`config.mk`:
```
export PLATFORM = ihp-sg13g2
export DESIGN_NAME = fetch_buffer_flat
export DESIGN_NICKNAME = d
export VERILOG_FILES = /design/src/rtl/fetch_buffer_pkg.sv /design/src/rtl/fetch_buffer_if.sv /design/src/rtl/fetch_buffer.sv /design/src/flat_wrapper.sv
export SDC_FILE = /design/constraint.sdc
export NUM_CORES = 1
export LEC_CHECK = 0
export CORE_MARGIN = 17
export CORE_UTILIZATION = 32
export CTS_CLUSTER_DIAMETER = 40
export DETAILED_ROUTE_END_ITERATION = 12
export DONT_BUFFER_PORTS = 1
export REMOVE_ABC_BUFFERS = 1
export SETUP_SLACK_MARGIN = 0.15
export SYNTH_ARGS = -nofsm -noshare
export SYNTH_HDL_FRONTEND = slang
export SYNTH_SLANG_ARGS = --single-unit
```
`constraint.sdc`:
```
create_clock -name clk -period 22.9 [get_ports clk]
set_input_delay 4.58 -clock clk [delete_from_list [all_inputs] [get_ports clk]]
set_output_delay 4.58 -clock clk [all_outputs]
set_load 0.05 [all_outputs]
```
`src/rtl/fetch_buffer_pkg.sv`:
```
// rtl/fetch_buffer_pkg.sv - shared widths and queue entry layout for the fetch buffer
package fetch_buffer_pkg;

  localparam int ADDR_WIDTH  = 32;
  localparam int INSTR_WIDTH = 32;

  typedef struct packed {
    logic [1:0][ADDR_WIDTH-1:0]  pc;
    logic                        slot1_ok;
    logic [1:0]                  pred;
    logic [1:0][INSTR_WIDTH-1:0] instr;
    logic                        filled;
  } fetch_entry_t;

endpackage

```
`src/rtl/fetch_buffer_if.sv`:
```
// rtl/fetch_buffer_if.sv - predictor, instruction-memory and decode signals of the fetch buffer
interface fetch_buffer_if;
  import fetch_buffer_pkg::*;

  logic [1:0][ADDR_WIDTH-1:0]  pc_in;
  logic [1:0]                  pc_valid_in;
  logic [1:0]                  pred_branch_in;
  logic                        stall_out;
  logic                        imem_req_valid;
  logic [ADDR_WIDTH-1:0]       imem_req_addr;
  logic                        imem_req_ready;
  logic                        imem_resp_valid;
  logic [63:0]                 imem_resp_data;
  logic [1:0]                  dec_valid;
  logic [1:0][INSTR_WIDTH-1:0] dec_instr;
  logic [1:0][ADDR_WIDTH-1:0]  dec_pc;
  logic [1:0]                  dec_pred_branch;
  logic                        dec_ready;

  modport slave (
    input  pc_in, pc_valid_in, pred_branch_in, imem_req_ready, imem_resp_valid,
    input  imem_resp_data, dec_ready,
    output stall_out, imem_req_valid, imem_req_addr, dec_valid, dec_instr, dec_pc,
    output dec_pred_branch
  );

  modport master (
    output pc_in, pc_valid_in, pred_branch_in, imem_req_ready, imem_resp_valid,
    output imem_resp_data, dec_ready,
    input  stall_out, imem_req_valid, imem_req_addr, dec_valid, dec_instr, dec_pc,
    input  dec_pred_branch
  );

endinterface

```
`src/rtl/fetch_buffer.sv`:
```
// rtl/fetch_buffer.sv - two-wide fetch stage with an in-order queue of in-flight instruction pairs
// A redirect empties the queue and turns outstanding requests into responses to drop.
module fetch_buffer
  import fetch_buffer_pkg::*;
#(
  parameter int DEPTH = 4
) (
  input  logic          clk,
  input  logic          reset,
  input  logic          ext_flush,
  fetch_buffer_if.slave bus
);

  localparam int PW = $clog2(DEPTH);
  localparam int CW = $clog2(DEPTH + 1);

  fetch_entry_t r_q [DEPTH];
  logic [PW-1:0] r_alloc_ptr;
  logic [PW-1:0] r_fill_ptr;
  logic [PW-1:0] r_head_ptr;
  logic [CW-1:0] r_occ;
  logic [CW-1:0] r_drop_cnt;

  logic [CW-1:0] w_unfilled;
  logic [CW:0]   w_credit_used;
  logic          w_req_valid;
  logic          w_accept;
  logic          w_dec_valid0;
  logic          w_pop;
  logic          w_slot1_ok;
  fetch_entry_t  w_head;

  // Allocated entries still waiting for their memory response.
  always_comb begin
    w_unfilled = '0;
    for (int i = 0; i < DEPTH; i++) begin
      if ((CW'(i) < r_occ) && !r_q[r_head_ptr + PW'(i)].filled) begin
        w_unfilled = w_unfilled + CW'(1);
      end
    end
  end

  assign w_credit_used = {1'b0, r_occ} + {1'b0, r_drop_cnt};
  assign w_req_valid   = bus.pc_valid_in[0] & ~ext_flush & ~reset &
                         (w_credit_used < (CW+1)'(DEPTH));
  assign w_accept      = w_req_valid & bus.imem_req_ready;
  assign w_head        = r_q[r_head_ptr];
  assign w_dec_valid0  = (r_occ != '0) & w_head.filled;
  assign w_pop         = w_dec_valid0 & bus.dec_ready;
  assign w_slot1_ok    = bus.pc_valid_in[1] & ~bus.pred_branch_in[0] &
                         (bus.pc_in[1] == bus.pc_in[0] + ADDR_WIDTH'(4));

  assign bus.imem_req_valid  = w_req_valid;
  assign bus.imem_req_addr   = bus.pc_in[0];
  assign bus.stall_out       = ~w_accept;
  assign bus.dec_valid       = {w_dec_valid0 & w_head.slot1_ok, w_dec_valid0};
  assign bus.dec_instr       = w_head.instr;
  assign bus.dec_pc          = w_head.pc;
  assign bus.dec_pred_branch = w_head.pred;

  always_ff @(posedge clk or posedge reset) begin
    if (reset) begin
      r_alloc_ptr <= '0;
      r_fill_ptr  <= '0;
      r_head_ptr  <= '0;
      r_occ       <= '0;
      r_drop_cnt  <= '0;
      for (int i = 0; i < DEPTH; i++) begin
        r_q[i] <= '0;
      end
    end else if (ext_flush) begin
      r_alloc_ptr <= '0;
      r_fill_ptr  <= '0;
      r_head_ptr  <= '0;
      r_occ       <= '0;
      r_drop_cnt  <= r_drop_cnt + w_unfilled - CW'(bus.imem_resp_valid);
    end else begin
      if (bus.imem_resp_valid) begin
        if (r_drop_cnt != '0) begin
          r_drop_cnt <= r_drop_cnt - CW'(1);
        end else begin
          r_q[r_fill_ptr].instr  <= bus.imem_resp_data;
          r_q[r_fill_ptr].filled <= 1'b1;
          r_fill_ptr             <= r_fill_ptr + PW'(1);
        end
      end
      if (w_accept) begin
        r_q[r_alloc_ptr].pc       <= bus.pc_in;
        r_q[r_alloc_ptr].slot1_ok <= w_slot1_ok;
        r_q[r_alloc_ptr].pred     <= bus.pred_branch_in;
        r_q[r_alloc_ptr].filled   <= 1'b0;
        r_alloc_ptr               <= r_alloc_ptr + PW'(1);
      end
      if (w_pop) begin
        r_head_ptr <= r_head_ptr + PW'(1);
      end
      r_occ <= r_occ + CW'(w_accept) - CW'(w_pop);
    end
  end

  a_drop_bound: assert property (@(posedge clk) disable iff (reset)
    ({1'b0, r_drop_cnt} + {1'b0, w_unfilled}) <= (CW+1)'(DEPTH));

endmodule

```
`src/flat_wrapper.sv`:
```
// flat-port wrapper written by rule: the top's interface ports become plain ports
module fetch_buffer_flat import fetch_buffer_pkg::*;
#(
  parameter int DEPTH = 4
)
  (clk, reset, ext_flush, bus_pc_in, bus_pc_valid_in, bus_pred_branch_in, bus_imem_req_ready, bus_imem_resp_valid, bus_imem_resp_data, bus_dec_ready, bus_stall_out, bus_imem_req_valid, bus_imem_req_addr, bus_dec_valid, bus_dec_instr, bus_dec_pc, bus_dec_pred_branch);
  fetch_buffer_if bus_i ();
  input  logic clk;
  input  logic reset;
  input  logic ext_flush;
  input wire logic [$bits(bus_i.pc_in)-1:0] bus_pc_in;
  input wire logic [$bits(bus_i.pc_valid_in)-1:0] bus_pc_valid_in;
  input wire logic [$bits(bus_i.pred_branch_in)-1:0] bus_pred_branch_in;
  input wire logic [$bits(bus_i.imem_req_ready)-1:0] bus_imem_req_ready;
  input wire logic [$bits(bus_i.imem_resp_valid)-1:0] bus_imem_resp_valid;
  input wire logic [$bits(bus_i.imem_resp_data)-1:0] bus_imem_resp_data;
  input wire logic [$bits(bus_i.dec_ready)-1:0] bus_dec_ready;
  output wire logic [$bits(bus_i.stall_out)-1:0] bus_stall_out;
  output wire logic [$bits(bus_i.imem_req_valid)-1:0] bus_imem_req_valid;
  output wire logic [$bits(bus_i.imem_req_addr)-1:0] bus_imem_req_addr;
  output wire logic [$bits(bus_i.dec_valid)-1:0] bus_dec_valid;
  output wire logic [$bits(bus_i.dec_instr)-1:0] bus_dec_instr;
  output wire logic [$bits(bus_i.dec_pc)-1:0] bus_dec_pc;
  output wire logic [$bits(bus_i.dec_pred_branch)-1:0] bus_dec_pred_branch;
  assign bus_i.pc_in = bus_pc_in;
  assign bus_i.pc_valid_in = bus_pc_valid_in;
  assign bus_i.pred_branch_in = bus_pred_branch_in;
  assign bus_i.imem_req_ready = bus_imem_req_ready;
  assign bus_i.imem_resp_valid = bus_imem_resp_valid;
  assign bus_i.imem_resp_data = bus_imem_resp_data;
  assign bus_i.dec_ready = bus_dec_ready;
  assign bus_stall_out = bus_i.stall_out;
  assign bus_imem_req_valid = bus_i.imem_req_valid;
  assign bus_imem_req_addr = bus_i.imem_req_addr;
  assign bus_dec_valid = bus_i.dec_valid;
  assign bus_dec_instr = bus_i.dec_instr;
  assign bus_dec_pc = bus_i.dec_pc;
  assign bus_dec_pred_branch = bus_i.dec_pred_branch;
  fetch_buffer #(.DEPTH(DEPTH)) u_core (.clk(clk), .reset(reset), .ext_flush(ext_flush), .bus(bus_i));
endmodule
```
# After elaboration in Yosys (flattened, before gate mapping)
# Cells that the tools add are included.
[word_totals]
elab_cells = 149
register_bits = 540
[classes]
magnitude_cmp = 13
n_eq_ne = 2
reduce_logical = 18
n_addsub = 15
bitwise_logic = 19
muxes = 49
[op_table]
columns = ["op", "n"]
rows = [
  ["$bwmux W528", 6],
  ["$mux W528", 4],
  ["$demux W132 S2", 6],
  ["$bmux W132 S2", 4],
  ["$mux W132", 3],
  ["$mux W68", 1],
  ["$mux W67", 1],
  ["$mux W65", 1],
  ["$add A32 B3 Y32 const B", 1],
  ["$eq A32 B32 Y1", 1],
  ["$mux W3", 7],
  ["$ge A3 B3 Y1 const B", 6],
  ["$not A2 Y3", 6],
  ["$mux W2", 7],
  ["$and A1 B1 Y1", 9],
  ["$mux W1", 9],
  ["$reduce_bool A2 Y1", 4],
  ["$add A2 B1 Y2 const B", 3],
  ["$add A3 B1 Y3 const B", 2],
  ["$logic_and A1 B1 Y1", 6],
  ["$lt A1 B3 Y1 const A", 2],
  ["$lt A2 B3 Y1 const A", 2],
  ["$lt A3 B1 Y1 const B", 2],
  ["$reduce_bool A3 Y1", 2],
  ["other kinds (12)", 21],
]

# Longest topological paths before layout
# Gate-level depths: netlist (run 1).
[depth]
ltp_word = 16
mapped_depth = 13
ltp_nobuf = 9

# Worst setup path after synthesis (run 1)
# No wires, ideal clock.
[synth_timing]
kind = "input -> output"
start = "input reset"
end = "output bus_stall_out"
required_time_ns = 18.320
path_stages = 6
arrival_time_ns = 14.311
slack_ns = 4.009
cell_sequence = "inv_1 nand4_1 nor3_2 and2_1 buf_4 inv_1"
[synth_between]
elab_chain_len = 5
[synth_rtl]
columns = ["element", "line_no", "text"]
rows = [
  ["start, declared", "flat_wrapper.sv:9", "input logic reset;"],
  ["$not A1 Y1", "fetch_buffer.sv:44", "assign w_req_valid = bus.pc_valid_in[0] & ~ext_flush & ~reset &"],
  ["$and A1 B1 Y1 (2 in a row)", "fetch_buffer.sv:44", ""],
  ["named net bus_imem_req_valid", "flat_wrapper.sv:19", "output wire logic [$bits(bus_i.imem_req_valid)-1:0] bus_imem_req_valid;"],
  ["$and A1 B1 Y1", "fetch_buffer.sv:46", "assign w_accept = w_req_valid & bus.imem_req_ready;"],
  ["$not A1 Y1", "fetch_buffer.sv:55", "assign bus.stall_out = ~w_accept;"],
  ["end, declared", "flat_wrapper.sv:18", "output wire logic [$bits(bus_i.stall_out)-1:0] bus_stall_out;"],
]
# The timed path passes the listed nets, and every way through them passes these cells.

# Final worst setup path (run 1)
# Same ends and word-level chain as after synthesis.

==> results.ini, run 1 <==
[layout]
final_cell_mix=dfrbpq_1, mux2_1, buf_1
layout-drive-gt1-share_pct=9.82
nets=1960
final_common_cell=dfrbpq_1
area_delta_synth_final_pct=13.8
n_antenna_cell=0
final_util_pct=36.7

[setup_path]
worst-setup-path-type=in2out
worst-path-max-fanout=7
critPathArrivalTime_ps=5860
cp_slowest_cell=nor3_2
worst-path-buf-inv=2
critPathLaunchType=input port
rr_worst_depth=11
cp_common_cell=inv_1
slowest_delay_ps=360
path_cells=inv_1 > nand4_1 > nor3_2 > and2_1 > inv_1
path_delay_family=simple AND/OR/NAND/NOR gates
r2r_start=u_core.r_drop_cnt[1]$_DFFE_PP0P_
required_ps=18320
r2r-end=u_core.r_q[495]$_DFFE_PP0P_
worstSetupEndpointType=primary output
r2r_slack_ps=19320

[min_path]
min_to=u_core.r_q[262]$_DFFE_PP0P_
holdPathStages=2
hp-start=u_core.r_q[262]$_DFFE_PP0P_
hp-class=reg2reg

[power_and_ir_drop]
power.leakage_nw=6140
irDropWorstVdd_mv=0.639
p_per_area_nw_per_um2=65.5

[yosys]
yosysTopAreaCellShare_pct=57.2
synthesis.area_um2=46200
synth_ff_type=dfrbpq_1
synth_area_leaders=dfrbpq_1, mux2_1, mux4_1
ys_warn_count=1
synthesis.instances=1711
ys_types=36
ys_ff_latch=540
syn_area_per_cell_um2=27.0
synth_area_leader_cell=dfrbpq_1
ys_seq_area_share_pct=57.2

[floorplan]
fp.dieW_um=414
die_area_um2=171000
coreArea_um2=144000
fp-row-count=100
die_h_um=414
initial_utilization_pct=32.2
boundaryPins=304
num_tap_cells=0

[clock_network]
postCtsSetupBuffers=0
cts.sinks=540
cts.repair.resized=0
h-tree-depth=4
clockBufferDepth=3
clkTransAtPathRegs_ps=20
clock_latency_ps=350
tritoncts=done
ctsRootBufferMaster=buf_16
cts_made_buffers=117
postCtsHoldBufs=0

[sta]
relSlewSlack_pct=71.8
setup_viol_count_final=0
drv_fanout=1
worstMarginPinSlew_ps=708
min_period_ps=10440
skew_ps=12.1
fin_tns_setup_ps=0
rsz0062_at_grt=false
hold_viol_final=0
maxSlewViolCount=0
min_period_over_period_pct=45.6
fmax_ghz=0.0958

[drt]
vias=14149
totalWireLength_um=93300
drc=0
first_pass_iters=4
drtIter0Drc=627
wl_per_cell_um=49.0
final_antenna_net_count=0
post_drt_via_cell_ratio=7.43

[place]
place_hpwl_um=71900
io_buffers=0
gp_congestion=0.536

[global_routing]
antenna_found_initial=0
grt_pass1_vias=15573
grt_start_max_net_pins=18
gr-total-overflow=0
grt_pass1_wl_um=135000
grtUsageTotal_pct=6.93

[run_status]
violations=fanout limit
status=finished with violations

[flow_run]
cap_violations=0

cells in the mapped netlist, drive strengths merged, types with 8 or more instances:
library cell,n
mux4,134
and3,8
nor3,15
mux2,522
nand2,33
nor2b,8
dfrbpq,540
a21oi,15
buf,219
nand2b,8
nor2,34
a221oi,9
nand3,19
inv,23
xor2,18
and2,9
nand4,9
xnor2,32
o21ai,27
power breakdown:
| part | switching (mW) | internal, mW |
|---|---|---|
| logic | 0.336 | 0.200 |
| registers | 0.0655 | 1.53 |
| clock network | 0.367 | 0.947 |
metal layers:
metal,track usage (%),wire [um],vias to the layer above
Metal1,-,-,7077
Metal2,15.6,46100,6875
Metal3,12.4,46200,193
Metal4,0.0291,925,4
Metal5,0,109,-
how the worst max path moves through the flow:
stage,startpoint,slack (ps),end,cells after the start
floorplan,reset,4030,bus_stall_out,5
global route,reset,12350,bus_stall_out,5
global placement,reset,12340,bus_stall_out,5
finish,reset,12460,bus_stall_out,5
detailed placement,reset,12410,bus_stall_out,5
CTS,reset,12400,bus_stall_out,5
registers in the layout (all words and copies together), names as in the netlist:
| name | cells |
|---|---|
| u_core.r_alloc_ptr | 2 |
| u_core.r_drop_cnt | 3 |
| u_core.r_fill_ptr | 2 |
| u_core.r_head_ptr | 2 |
| u_core.r_occ | 3 |
| u_core.r_q | 528 |
worst register-to-register path, stage by stage, from the launching register on:
cell and delay, ps:
dfrbpq_1 240, inv_1 160, a21oi_1 110, nor3_2 320, and2_1 240, inv_1 230, nor3_1 610, buf_1 390
buf_1 330, buf_1 300, buf_1 310, mux2_1 230
cells by family (layout without fill, tap and decap cells):
kind of cell              Yosys count  after routing  share of synthesized area, %
xor gates and xnor gates           50             50                          1.57
buffers and inverters             242            435                          5.04
and+or+nand+nor                   164            164                          3.30
DFF                               540            540                          57.2
muxes                             656            656                          31.5
AOI/OAI and AO/OA                  59             59                          1.31
per-stage QoR:
step | setup slack [ps] | area, um2 | std cells | hold slack, ps | total power [mW]
6_report | 12460 | 52600 | 1904 | 283 | 3.45
3_5_place_dp | 12410 | 45500 | 1703 | 276 | 2.14
5_1_grt | 12350 | 52600 | 1904 | 301 | 3.53
4_1_cts | 12400 | 52600 | 1904 | 283 | 3.46
2_1_floorplan | 4030 | 44000 | 1492 | 262 | 2.10
3_3_place_gp | 12340 | 45500 | 1703 | 274 | 2.13
final cells by class:
type | instances | area [um2]
Clock buffer | 157 | 6750
Clock inverter | 44 | 314
Fill cell | 8310 | 90900
Inverter | 23 | 129
Multi-Input combinational cell | 929 | 17400
Sequential cell | 540 | 26500
Timing Repair Buffer | 211 | 1530
Note: power is estimated with default switching activity, not from simulation.
==> inputs of run 2 (changes only) <==
--- a/config.mk
+++ b/config.mk
@@ -5,6 +5,7 @@
 export SDC_FILE = /design/constraint.sdc
 export NUM_CORES = 1
 export LEC_CHECK = 0
+export ABC_AREA = 1
 export CORE_MARGIN = 17
 export CORE_UTILIZATION = 32
 export CTS_CLUSTER_DIAMETER = 40
==> constraint.sdc (replaced) <==
create_clock -name clk -period 9.9 [get_ports clk]
set_input_delay 1.98 -clock clk [delete_from_list [all_inputs] [get_ports clk]]
set_output_delay 1.98 -clock clk [all_outputs]
set_load 0.05 [all_outputs]
==> results.ini, run 2 <==
[floorplan]
die_area_um2=171000  ; about the same
coreArea_um2=143000  ; -0.13%
num_tap_cells=0  ; unchanged
boundaryPins=304  ; unchanged
die_h_um=414  ; about the same
initial_utilization_pct=32.2  ; about the same
fp.dieW_um=414  ; about the same
fp-row-count=100  ; unchanged

[layout]
seqCellArea_um2=26500  ; unchanged
nets=3314  ; +69%
final_common_cell=a21oi_1
final_util_pct=37.6  ; +0.89 points
n_antenna_cell=0  ; unchanged
layout-drive-gt1-share_pct=6.29  ; -3.5 points
regMostFlops=u_core.r_q
fillers=8891  ; +7.0%
largest_register_ffs=528  ; unchanged
multiInputGateArea_um2=16800  ; -3.4%
area_delta_synth_final_pct=16.5
largest_registers=u_core.r_q (528), u_core.r_drop_cnt (3), u_core.r_occ (3)
final_cell_mix=a21oi_1, dfrbpq_1, nor2_1

[sta]
drv_fanout=1  ; unchanged
setup_viol_count_final=0  ; unchanged
relSlewSlack_pct=70.7  ; -1.1 points
maxSlewViolCount=0  ; unchanged
hold_viol_final=0  ; unchanged
min_period_ps=5720
hold_ws_ps=286  ; +2.23 ps
skew_ps=46.8  ; +34.7 ps
min_period_over_period_pct=57.8
rsz0062_at_grt=false
worstMarginPinSlew_ps=735  ; +27.2 ps
fin_tns_setup_ps=0  ; unchanged
fin_ws_ps=4180  ; -8280 ps
fmax_ghz=0.175

[yosys]
synthesis.instances=2936  ; +72%
synth_ff_type=dfrbpq_1
syn_area_per_cell_um2=15.7  ; -42%
synth_comb_area_leader=compound AO/OA/AOI/OAI gates
netlist_top_cells_count=a21oi_1, dfrbpq_1, nor2_1, nand2_1, buf_1
synthSimpleGateAreaFrac_pct=15.6  ; +12 points
ys_warn_count=1  ; unchanged
yosysTopAreaCellShare_pct=57.3  ; about the same
yosys.cell_count.top_type=a21oi_1
ys_types=27  ; -25%
synth_xor_area_share_pct=1.38  ; -0.19 points
ys_seq_area_share_pct=57.3  ; about the same
synth-compound-area-share_pct=19.4  ; +18 points
synth_area_leader_cell=dfrbpq_1
synthMuxAreaShare_pct=0.0393  ; -32 points
ys_ff_latch=540  ; unchanged
synth_area_leaders=dfrbpq_1, a21oi_1, nor2_1
synthesis.area_um2=46200  ; about the same

[setup_path]
critPathLaunch=reset
worstSetupEndpointType=primary output
cp_slowest_cell=nand2_1
slowest_delay_ps=790  ; +430 ps
required_ps=7920  ; -10400 ps
critPathArrivalTime_ps=3740  ; -2120 ps
worst-path-max-fanout=8  ; +1
worst-setup-path-type=in2out
r2r_start=u_core.r_occ[1]$_DFF_PP0_
critPathLaunchType=input port
path_cells=inv_1 > nand3_1 > nor3_1 > nand2_1

[power_and_ir_drop]
irDropWorstVdd_mv=2.30  ; +260%
power.leakage_nw=5940  ; -3.3%
p_per_area_nw_per_um2=171  ; +160%

[global_routing]
busiest_layer=Metal2
grt_start_max_net_pins=17  ; -1
gr-total-overflow=0  ; unchanged
grt_pass1_vias=21435  ; +38%
grtUsagemetal2_pct=17.1  ; +1.5 points
grtUsagemetal3_pct=13.2  ; +0.78 points
grt_pass1_wl_um=153000  ; +13%
grt.metal4_usage_pct=0.00729  ; -0.022 points
antenna_found_initial=1  ; +1
grtUsageTotal_pct=7.49  ; +0.55 points

[clock_network]
clockBufferDepth=3  ; unchanged
tritoncts=done
clock_latency_ps=380  ; +30 ps
cts.repair.resized=0  ; unchanged
ctsRootBufferMaster=buf_16
postCtsHoldBufs=0  ; unchanged
h-tree-depth=4  ; unchanged
clkTransAtPathRegs_ps=20  ; about the same
cts.sinks=540  ; unchanged
cts_made_buffers=126  ; +7.7%
postCtsSetupBuffers=0  ; unchanged

[drt]
first_pass_iters=5  ; +1
dr_wl_metal3_um=48400  ; +4.8%
post_drt_via_cell_ratio=6.42  ; -14%
drtIter0Drc=940  ; +50%
wl_per_cell_um=30.7  ; -37%
final_antenna_net_count=0  ; unchanged
totalWireLength_um=99900  ; +7.0%
drc=0  ; unchanged
wl_metal4_um=1260  ; +36%
vias=20898  ; +48%
wl_metal2_um=50200  ; +8.7%

[min_path]
hp-start=u_core.r_q[498]$_DFFE_PP0P_
hp-class=reg2reg

[place]
dp_worst_setup_slack_ps=4080  ; -8320 ps
io_buffers=0  ; unchanged
gp_congestion=0.519  ; -3.1%
place_hpwl_um=76900  ; +6.9%

[run_status]
violations=fanout limit
status=finished with violations

[flow_run]
cap_violations=0  ; unchanged

-- run 2: kinds of logic (layout without fill, tap and decap cells) --
group	count (synthesis)	in the layout
compound gates	959	959
xor+xnor	44	44
buf+inv	431	752
flops	540	540
mux	1	1
simple gates	961	961
-- run 2: report_power, final --
group | internal [mW] | switching [mW]
combinational | 0.476 | 1.76
clock | 2.11 | 0.857
sequential | 3.81 | 0.208
-- run 2: worst paths after layout --
kind	depth (start not counted)	slack, ps	endpoint
max reg2reg	15	6200	u_core.r_q[365]$_DFFE_PP0P_
min reg2reg	2	290	u_core.r_q[498]$_DFFE_PP0P_
min in group asynchronous	1	2010	u_core.r_q[405]$_DFFE_PP0P_
min	2	290	u_core.r_q[498]$_DFFE_PP0P_
max in group asynchronous	9	5910	u_core.r_q[100]$_DFFE_PP0P_
max	4	4180	bus_stall_out
-- run 2: area by class of cell --
type	count	share of cell area [%]
sequential	540	49.1
inverter	163	1.66
timing repair buffer	380	5.12
clock buffer	151	12.0
multi-input combinational	1965	31.3
clock inverter	58	0.796
-- run 2: through the flow --
stage	instances	power [mW]	cell area, um2
global placement	3048	6.27	46900
finish	3257	9.23	53800
floorplan	2668	5.92	44200
global route	3257	9.62	53800
CTS	3257	9.28	53800
detailed placement	3048	6.30	46900
-- run 2: metal layers --
metal   part of all wire [%]  up-vias
Metal4                   1.3        7
Metal3                    48      239
Metal2                    50     9884
Metal1                     -    10768
Metal5                 0.078        -
-- run 2: critical path: cells and delay by family --
family	cells	cell delay, ps
buffers and inverters	1	230
AND/OR/NAND/NOR	3	1530
==> inputs of run 3 (changes only) <==
==> constraint.sdc (replaced) <==
create_clock -name clk -period 5.3 [get_ports clk]
set_input_delay 1.06 -clock clk [delete_from_list [all_inputs] [get_ports clk]]
set_output_delay 1.06 -clock clk [all_outputs]
set_load 0.05 [all_outputs]
==> results.ini, run 3 (synthesized netlist as in run 2, its figures left out) <==
[run_status]
status=finished with violations
violations=fanout limit

[global_routing]
grt_pass1_vias=21778  ; +1.6%
grtUsagemetal2_pct=17.8  ; +0.65 points
grt_start_max_net_pins=17  ; unchanged
grt.metal4_usage_pct=0.0608  ; +0.053 points
gr-total-overflow=0  ; unchanged
grtUsageTotal_pct=7.75  ; +0.26 points
antenna_found_initial=2  ; +1
grtUsagemetal3_pct=13.5  ; +0.37 points
grt_pass1_wl_um=157000  ; +2.9%
busiest_layer=Metal2

[sta]
fin_tns_setup_ps=0  ; unchanged
skew_ps=16.0  ; -30.8 ps
fmax_ghz=0.256
relSlewSlack_pct=68.9  ; -1.8 points
setup_viol_count_final=0  ; unchanged
drv_fanout=1  ; unchanged
min_period_over_period_pct=73.7
worstMarginPinSlew_ps=779  ; +44.5 ps
min_period_ps=3900
maxSlewViolCount=0  ; unchanged
rsz0062_at_grt=false
hold_viol_final=0  ; unchanged

[clock_network]
ctsRootBufferMaster=buf_16
cts.repair.resized=0  ; unchanged
postCtsSetupBuffers=0  ; unchanged
clockBufferDepth=4  ; +1
postCtsHoldBufs=0  ; unchanged
cts.sinks=540  ; unchanged
clock_latency_ps=400  ; +20 ps
tritoncts=done
h-tree-depth=5  ; +1
clkTransAtPathRegs_ps=20  ; about the same
cts_made_buffers=162  ; +29%

[setup_path]
worstSetupEndpointType=primary output
worst-setup-path-type=in2out
critPathArrivalTime_ps=2840  ; -900 ps
critPathLaunchType=input port
worst-path-max-fanout=8  ; unchanged
required_ps=4240  ; -3680 ps

[power_and_ir_drop]
swShare_pct=29.6  ; -1.1 points
power.leakage_nw=5870  ; -1.2%
netSwitchingPower_mw=5.53  ; +95%
power.share.clock_pct=37.4  ; +5.2 points
comb_power_share_pct=22.4  ; -1.9 points
seq_power_share_pct=40.2  ; -3.4 points
p_int_mw=13.2  ; +110%
irDropWorstVdd_mv=4.72  ; +100%
p_per_area_nw_per_um2=334  ; +95%

[layout]
regMostFlops=u_core.r_q
layout.cells.non_filler=3314  ; +1.8%
largest_registers=u_core.r_q (528), u_core.r_drop_cnt (3), u_core.r_occ (3)
final_common_cell=a21oi_1
final_cell_mix=a21oi_1, dfrbpq_1, nor2_1
layout-drive-gt1-share_pct=7.64  ; +1.3 points
stdcell_area_um2=55900  ; +3.9%
nets=3366  ; +1.6%
largest_register_ffs=528  ; unchanged
fillers=8720  ; -1.9%
area_delta_synth_final_pct=21.1

[floorplan]
fp.dieW_um=414  ; unchanged
num_tap_cells=0  ; unchanged
boundaryPins=304  ; unchanged
fp-row-count=100  ; unchanged
die_h_um=414  ; unchanged
die_area_um2=171000  ; unchanged
initial_utilization_pct=32.2  ; unchanged
coreArea_um2=143000  ; unchanged

[flow_run]
cap_violations=0  ; unchanged

[min_path]
hp-class=reg2reg

[drt]
vias=21236  ; +1.6%
drtIter0Drc=1063  ; +13%
first_pass_iters=5  ; unchanged
post_drt_via_cell_ratio=6.41  ; -0.13%
totalWireLength_um=104000  ; +3.7%
drc=0  ; unchanged
wl_per_cell_um=31.2  ; +1.9%
final_antenna_net_count=0  ; unchanged

[place]
dpl_cell_area_um2=47100  ; +0.29%
place_hpwl_um=78100  ; +1.6%
dp_cells=3064  ; +0.52%
gp_congestion=0.517  ; -0.27%
io_buffers=0  ; unchanged

run 3: critical path: stages:
cell     delay [ps]
inv_1           200
nand3_1         140
nor3_1          640
nand2_1         520
buf_1           280
run 3: final cells by class:
| class | instances | area (um2) | area share [%] |
|---|---|---|---|
| multi-input cells | 1965 | 16800 | 30.1 |
| clock buffers | 193 | 8470 | 15.1 |
| diodes | 3 | 16.3 | 0.0292 |
| repair buffers | 396 | 2890 | 5.17 |
| inverters | 163 | 893 | 1.60 |
| flip-flops and latches | 540 | 26500 | 47.3 |
| clock inverters | 54 | 370 | 0.662 |
run 3: path summary, 6_finish.rpt:
kind                                              from                     endpoint  slack (ps)  cells past startpoint
setup / recovery                                 reset                bus_stall_out        1400                      5
hold / removal             u_core.r_q[487]$_DFFE_PP0P_  u_core.r_q[487]$_DFFE_PP0P_         290                      2
setup reg to reg             u_core.r_occ[1]$_DFF_PP0_  u_core.r_q[207]$_DFFE_PP0P_        2250                     13
hold reg to reg            u_core.r_q[487]$_DFFE_PP0P_  u_core.r_q[487]$_DFFE_PP0P_         290                      2
max in group asynchronous                        reset  u_core.r_q[496]$_DFFE_PP0P_        2260                      9
min in group asynchronous                        reset  u_core.r_q[302]$_DFFE_PP0P_        1050                      1
run 3: per-layer routing:
layer	routed length [um]	vias up
Metal5	16	-
Metal1	-	10864
Metal3	49800	288
Metal2	52100	10080
Metal4	1630	4
run 3: power groups by stage:
| stage | combinational, mW | sequential [mW] | clock [mW] |
|---|---|---|---|
| 2_1_floorplan | 3.32 | 7.74 | 0 |
| 3_3_place_gp | 4.17 | 7.54 | 0 |
| 3_5_place_dp | 4.22 | 7.55 | 0 |
| 4_1_cts | 4.24 | 7.52 | 7.02 |
| 5_1_grt | 4.57 | 7.60 | 7.23 |
| 6_report | 4.18 | 7.52 | 7.00 |
run 3: per-stage QoR:
stage          hold slack [ps]  worst slack [ps]  power, mW  utilization (%)
6_report                   286              1400       18.7             39.0
5_1_grt                    299              1090       19.4             39.0
4_1_cts                    288              1300       18.8             39.0
3_5_place_dp               282              1030       11.8             32.8
3_3_place_gp               277              1090       11.7             32.8
2_1_floorplan              268             -8850       11.1                -
